[src/rtl/id_stage_pipe.sv]
// MIPS instruction-decode stage: control decode, register file with write-through bypass,
// and a registered ID/EX boundary with valid/ready handshake, load-use stall and flush.
module id_stage_pipe #(
    parameter int XLEN    = 32,
    parameter int NREG    = 32,
    parameter int EXT_OPS = 1,
    localparam int RAW    = $clog2(NREG)
) (
    input  logic            clk,
    input  logic            rst_n,
    input  logic            if_valid,
    input  logic [31:0]     if_instr,
    output logic            id_ready,
    input  logic            flush,
    input  logic            wb_we,
    input  logic [RAW-1:0]  wb_addr,
    input  logic [XLEN-1:0] wb_data,
    input  logic            ex_ready,
    output logic            ex_valid,
    output logic [XLEN-1:0] ex_rs_data,
    output logic [XLEN-1:0] ex_rt_data,
    output logic [XLEN-1:0] ex_imm,
    output logic [RAW-1:0]  ex_rs,
    output logic [RAW-1:0]  ex_rt,
    output logic [RAW-1:0]  ex_dst,
    output logic [3:0]      ex_alu_ctrl,
    output logic            ex_alu_src,
    output logic            ex_mem_read,
    output logic            ex_mem_write,
    output logic            ex_mem_to_reg,
    output logic            ex_reg_write,
    output logic            ex_branch,
    output logic            ex_branch_ne,
    output logic            ex_illegal
);

    localparam logic [3:0] ALU_ADD = 4'b0010;
    localparam logic [3:0] ALU_SUB = 4'b0110;
    localparam logic [3:0] ALU_AND = 4'b0000;
    localparam logic [3:0] ALU_OR  = 4'b0001;
    localparam logic [3:0] ALU_SLT = 4'b0111;

    typedef struct packed {
        logic            valid;
        logic [XLEN-1:0] rs_data;
        logic [XLEN-1:0] rt_data;
        logic [XLEN-1:0] imm;
        logic [RAW-1:0]  rs;
        logic [RAW-1:0]  rt;
        logic [RAW-1:0]  dst;
        logic [3:0]      alu_ctrl;
        logic            alu_src;
        logic            mem_read;
        logic            mem_write;
        logic            mem_to_reg;
        logic            reg_write;
        logic            branch;
        logic            branch_ne;
        logic            illegal;
    } idex_t;

    logic [XLEN-1:0] regs_q [NREG];
    logic [XLEN-1:0] regs_d [NREG];
    idex_t           idex_q, idex_d, dec;

    logic [5:0]     opcode, funct;
    logic [4:0]     rs_f, rt_f, rd_f;
    logic [RAW-1:0] rs_idx, rt_idx, rd_idx;
    logic           rt_src, zext, hazard, advance, accept;

    assign opcode = if_instr[31:26];
    assign funct  = if_instr[5:0];
    assign rs_f   = if_instr[25:21];
    assign rt_f   = if_instr[20:16];
    assign rd_f   = if_instr[15:11];
    assign rs_idx = rs_f[RAW-1:0];
    assign rt_idx = rt_f[RAW-1:0];
    assign rd_idx = rd_f[RAW-1:0];

    always_comb begin
        regs_d = regs_q;
        if (wb_we && wb_addr != '0)
            regs_d[wb_addr] = wb_data;
    end

    always_comb begin
        dec         = '0;
        rt_src      = 1'b0;
        zext        = 1'b0;
        dec.rs      = rs_idx;
        dec.rt      = rt_idx;
        // Reads see a same-cycle write-back so WB->ID needs no extra forwarding.
        dec.rs_data = (rs_idx == '0) ? '0 :
                      (wb_we && wb_addr == rs_idx) ? wb_data : regs_q[rs_idx];
        dec.rt_data = (rt_idx == '0) ? '0 :
                      (wb_we && wb_addr == rt_idx) ? wb_data : regs_q[rt_idx];
        case (opcode)
            6'b000000: begin
                dec.dst       = rd_idx;
                dec.reg_write = 1'b1;
                rt_src        = 1'b1;
                case (funct)
                    6'b100000: dec.alu_ctrl = ALU_ADD;
                    6'b100010: dec.alu_ctrl = ALU_SUB;
                    6'b100100: dec.alu_ctrl = ALU_AND;
                    6'b100101: dec.alu_ctrl = ALU_OR;
                    6'b101010: dec.alu_ctrl = ALU_SLT;
                    default:   dec.illegal  = 1'b1;
                endcase
            end
            6'b100011: begin
                dec.dst        = rt_idx;
                dec.alu_src    = 1'b1;
                dec.mem_read   = 1'b1;
                dec.mem_to_reg = 1'b1;
                dec.reg_write  = 1'b1;
                dec.alu_ctrl   = ALU_ADD;
            end
            6'b101011: begin
                dec.alu_src   = 1'b1;
                dec.mem_write = 1'b1;
                dec.alu_ctrl  = ALU_ADD;
                rt_src        = 1'b1;
            end
            6'b000100: begin
                dec.branch   = 1'b1;
                dec.alu_ctrl = ALU_SUB;
                rt_src       = 1'b1;
            end
            6'b001000: begin
                dec.dst       = rt_idx;
                dec.alu_src   = 1'b1;
                dec.reg_write = 1'b1;
                dec.alu_ctrl  = ALU_ADD;
            end
            6'b001100, 6'b001101, 6'b001010: begin
                if (EXT_OPS != 0) begin
                    dec.dst       = rt_idx;
                    dec.alu_src   = 1'b1;
                    dec.reg_write = 1'b1;
                    zext          = (opcode != 6'b001010);
                    dec.alu_ctrl  = (opcode == 6'b001100) ? ALU_AND :
                                    (opcode == 6'b001101) ? ALU_OR  : ALU_SLT;
                end else begin
                    dec.illegal = 1'b1;
                end
            end
            6'b000101: begin
                if (EXT_OPS != 0) begin
                    dec.branch_ne = 1'b1;
                    dec.alu_ctrl  = ALU_SUB;
                    rt_src        = 1'b1;
                end else begin
                    dec.illegal = 1'b1;
                end
            end
            default: dec.illegal = 1'b1;
        endcase
        // An illegal instruction carries only its flag; no side effect may leak to EX/MEM/WB.
        if (dec.illegal) begin
            dec.dst        = '0;
            dec.alu_ctrl   = '0;
            dec.alu_src    = 1'b0;
            dec.mem_read   = 1'b0;
            dec.mem_write  = 1'b0;
            dec.mem_to_reg = 1'b0;
            dec.reg_write  = 1'b0;
            dec.branch     = 1'b0;
            dec.branch_ne  = 1'b0;
        end
        if (dec.dst == '0)
            dec.reg_write = 1'b0;
        dec.imm = zext ? {{(XLEN-16){1'b0}}, if_instr[15:0]}
                       : {{(XLEN-16){if_instr[15]}}, if_instr[15:0]};
    end

    assign advance  = !idex_q.valid || ex_ready;
    assign hazard   = idex_q.valid && idex_q.mem_read && (idex_q.dst != '0) &&
                      ((idex_q.dst == rs_idx) || ((idex_q.dst == rt_idx) && rt_src));
    assign id_ready = flush || (advance && !hazard);
    assign accept   = if_valid && id_ready;

    always_comb begin
        idex_d = idex_q;
        if (flush) begin
            idex_d.valid = 1'b0;
        end else if (advance) begin
            idex_d       = dec;
            idex_d.valid = accept;
        end
    end

    always_ff @(posedge clk or negedge rst_n) begin
        if (!rst_n) begin
            idex_q <= '0;
            for (int i = 0; i < NREG; i++)
                regs_q[i] <= '0;
        end else begin
            idex_q <= idex_d;
            regs_q <= regs_d;
        end
    end

    assign ex_valid      = idex_q.valid;
    assign ex_rs_data    = idex_q.rs_data;
    assign ex_rt_data    = idex_q.rt_data;
    assign ex_imm        = idex_q.imm;
    assign ex_rs         = idex_q.rs;
    assign ex_rt         = idex_q.rt;
    assign ex_dst        = idex_q.dst;
    assign ex_alu_ctrl   = idex_q.alu_ctrl;
    assign ex_alu_src    = idex_q.alu_src;
    assign ex_mem_read   = idex_q.mem_read;
    assign ex_mem_write  = idex_q.mem_write;
    assign ex_mem_to_reg = idex_q.mem_to_reg;
    assign ex_reg_write  = idex_q.reg_write;
    assign ex_branch     = idex_q.branch;
    assign ex_branch_ne  = idex_q.branch_ne;
    assign ex_illegal    = idex_q.illegal;

endmodule
[config.mk]
export PLATFORM = ihp-sg13g2
export DESIGN_NAME = id_stage_pipe
export DESIGN_NICKNAME = d
export VERILOG_FILES = /design/src/rtl/id_stage_pipe.sv
export SDC_FILE = /design/constraint.sdc
export NUM_CORES = 2
export LEC_CHECK = 0
export BUFFER_PORTS_ARGS = -buffer_cell sg13g2_buf_2
export CAP_MARGIN = 20
export CORE_UTILIZATION = 40
export CTS_BUF_LIST = sg13g2_buf_4 sg13g2_buf_8
export DETAILED_ROUTE_END_ITERATION = 7
export PLACE_DENSITY = 0.7
export SLEW_MARGIN = 40
export SYNTH_ARGS = -nofsm -noshare
export SYNTH_HDL_FRONTEND = slang
export SYNTH_SLANG_ARGS = --single-unit
export TNS_END_PERCENT = 20
[constraint.sdc]
create_clock -name clk -period 1.1 [get_ports clk]
set_input_delay 0.055 -clock clk [delete_from_list [all_inputs] [get_ports clk]]
set_output_delay 0.055 -clock clk [all_outputs]
set_load 0.02 [all_outputs]
==> run metrics <==
total grt overflow=0; CORE AREA=270000 sq um; total number of vias=44700; routed len/inst=53.7 microns; vias per cell=7.78; CTS Sinks=1099; final-report max-slew violation count=0; Max Freq=601 MHz; Final Setup Violations=108; Final nets=5809; Seq/Total Area, Yosys=49.4%; initial antenna violation count=2; Setup CP Type=in -> out; detailed placement HPWL=238 mm; final worst slack=-565 ps; fill count=14400; post-synth net total=4491; placed insts=5448; later-pin clock latency in the skew report=490 ps; Initial Utilization=40.3%; Worst slew margin=85.7%; WP data required=1040 ps; tap cells=0; DRC Markers=0; Avg Inst Size Synth=24.7 sq um; VDD IR max=18500 uV; Startpoint Class=primary input; first-pass GRT wire length=426 mm; min-delay worst type=in -> reg; non-filler cells, final=5743; Netlist cell types=38; GRT Util Overall=12.4%; # diodes=0; Root Buffer=buf_8; failing checks=fanout limit, setup timing; Register Area=53900 sq um; Worst-path clk slew=30 ps; synthesized area=109000 sq um; Critical Path End Type=output port; run status=finished, violations left; crit path time final=1660 ps; post-route ant nets=0; vias in the first global route=45700; Die W=557 microns; multi-input logic area=48100 sq um; clk_skew=21.5 ps; Critical Path AT=1610 ps; commonest non-fill, non-tap cell in the layout=mux2_1; power density cells=844 nW/um^2; dpl ws=-839 ps; worst slew pin tran=359 ps; DRT Pass-1 Iters=5; most used flip-flop cell after synthesis=dfrbpq_1; Post-Syn Instances=4416; drt initial violations=3541; gp weighted congestion=0.538; final wirelength=308 mm; # IOs=200; ratio of cells with drive above 1 in the final layout=21.7%; YS warnings=1; P_leak=9.94 uW; num rows=137; Final Hold Viols=0; total power draw=109000 uW; commonest cells after routing, fill and taps aside=1191 x mux2_1, 1089 x dfrbpq_1, 632 x buf_1, 480 x buf_8, 475 x buf_2; max-fanout violation count=1; TritonCTS Buffers=187; CTS tree=built; Die Ht=557 microns; RSZ-0062 raised after global routing=true; crit share post-route=151%; htree depth=5; pin count of the biggest net entering global routing=17; worst-path maximum fanout=5; final setup TNS=-22800 ps; area delta synth->final=18.8%; # Max-Cap Violations=0; IO Port Bufs=198; die area=310000 sq um; clk buf depth=4; #FFs+latches synth=1099
power breakdown:
part           switching [uW]  total [uW]  internal [uW]
combinational            6990       17200          10200
sequential               4110       67900          63800
clock                   10900       24100          13200
total                   22000      109000          87200
layout make-up:
type | instances | area share, %
Sequential cell | 1099 | 41.6
Multi-Input combinational cell | 2729 | 37.1
Timing Repair Buffer | 1688 | 17.5
Clock buffer | 197 | 3.59
Inverter | 28 | 0.128
Clock inverter | 1 | 0.00841
Tie cell | 1 | 0.00561
stage by stage:
stage / cell area, sq um / util (%) / hold slack [ps]
floorplan: 109000 / - / 152
global placement: 122000 / 45.3 / 253
detailed placement: 122000 / 45.3 / 252
CTS: 129000 / 47.6 / -129
global route: 129000 / 47.9 / -28.5
finish: 129000 / 47.9 / 29.6
state kept, by name (all words and copies together) (netlist names), 3 cells and up:
name / flops
regs_q: 992
ex_rs_data: 32
ex_rt_data: 32
ex_imm: 17
ex_dst: 5
ex_rs: 5
ex_rt: 5
ex_alu_ctrl: 3
cells by family (layout without fill, tap and decap cells):
family,count (synthesis),count (layout),synth area share (%)
other,1,1,0.00666
and+or+nand+nor,620,620,4.95
muxes,1595,1595,34.0
AOI/OAI and AO/OA,494,494,4.84
DFF,1099,1099,49.4
buffers and inverters,587,1914,6.52
xor gates and xnor gates,20,20,0.267
synth_stat cells, types with 7 or more instances:
library cell | n | share of area [%]
or2_1 | 22 | 0.18
nand2_1 | 103 | 0.69
mux4_1 | 404 | 14
nand2b_1 | 92 | 0.77
nand3_1 | 41 | 0.34
mux2_1 | 1191 | 20
a22oi_1 | 142 | 1.4
and2_1 | 18 | 0.15
a21oi_1 | 49 | 0.41
nor3_2 | 10 | 0.15
xnor2_1 | 13 | 0.17
inv_1 | 23 | 0.11
buf_1 | 187 | 1.2
buf_4 | 167 | 2.2
buf_8 | 84 | 1.8
nor4_1 | 35 | 0.35
xor2_1 | 7 | 0.093
nor2_1 | 191 | 1.3
a221oi_1 | 84 | 1.1
nor2_2 | 8 | 0.080
buf_2 | 119 | 0.99
nor3_1 | 43 | 0.36
dfrbpq_1 | 1099 | 49
nand4_1 | 15 | 0.15
o21ai_1 | 197 | 1.6
a21o_1 | 22 | 0.26
nor2b_1 | 21 | 0.17
worst max-delay path, cell delays in order:
cell	delay [ps]
buf_2	80
dlygate4sd3_1	460
nand2_2	130
nor2_1	120
a22oi_1	130
nor4_2	160
o21ai_1	150
buf_2	120
a21o_1	130
buf_8	90
worst paths after layout:
| check | depth (start not counted) | endpoint | slack [ps] | from |
|---|---|---|---|---|
| max | 10 | id_ready | -560 | if_instr[27] |
| min | 6 | ex_valid | 30 | ex_ready |
| max reg2reg | 11 | ex_rt_data[1] | -540 | ex_valid |
| min reg2reg | 2 | ex_rt[3] | 280 | ex_rt[3] |
| max in group asynchronous | 6 | regs_q[330] | 160 | rst_n |
| min in group asynchronous | 3 | regs_q[35] | 370 | rst_n |
repair_timing:
item / in CTS / in global routing
setup endpoints to repair: 126 / 122
setup buffers: 22 / 11
hold endpoints to repair: 740 / 1
pin swaps: 28 / 26
gates cloned: 0 / 0
gates resized for setup: 69 / 68
hold buffers: 63 / 1
per-layer routing:
metal / track usage [%] / part of all wire [%] / vias to the layer above / wire length [microns]
Metal3: 21.9 / 48 / 1779 / 149000
Metal2: 27.3 / 46 / 22300 / 142000
Metal1: - / - / 20500 / -
Metal4: 0.905 / 5.2 / 73 / 15900
Metal5: 0.0457 / 0.24 / - / 742
Power figures use the tool's default switching activity.
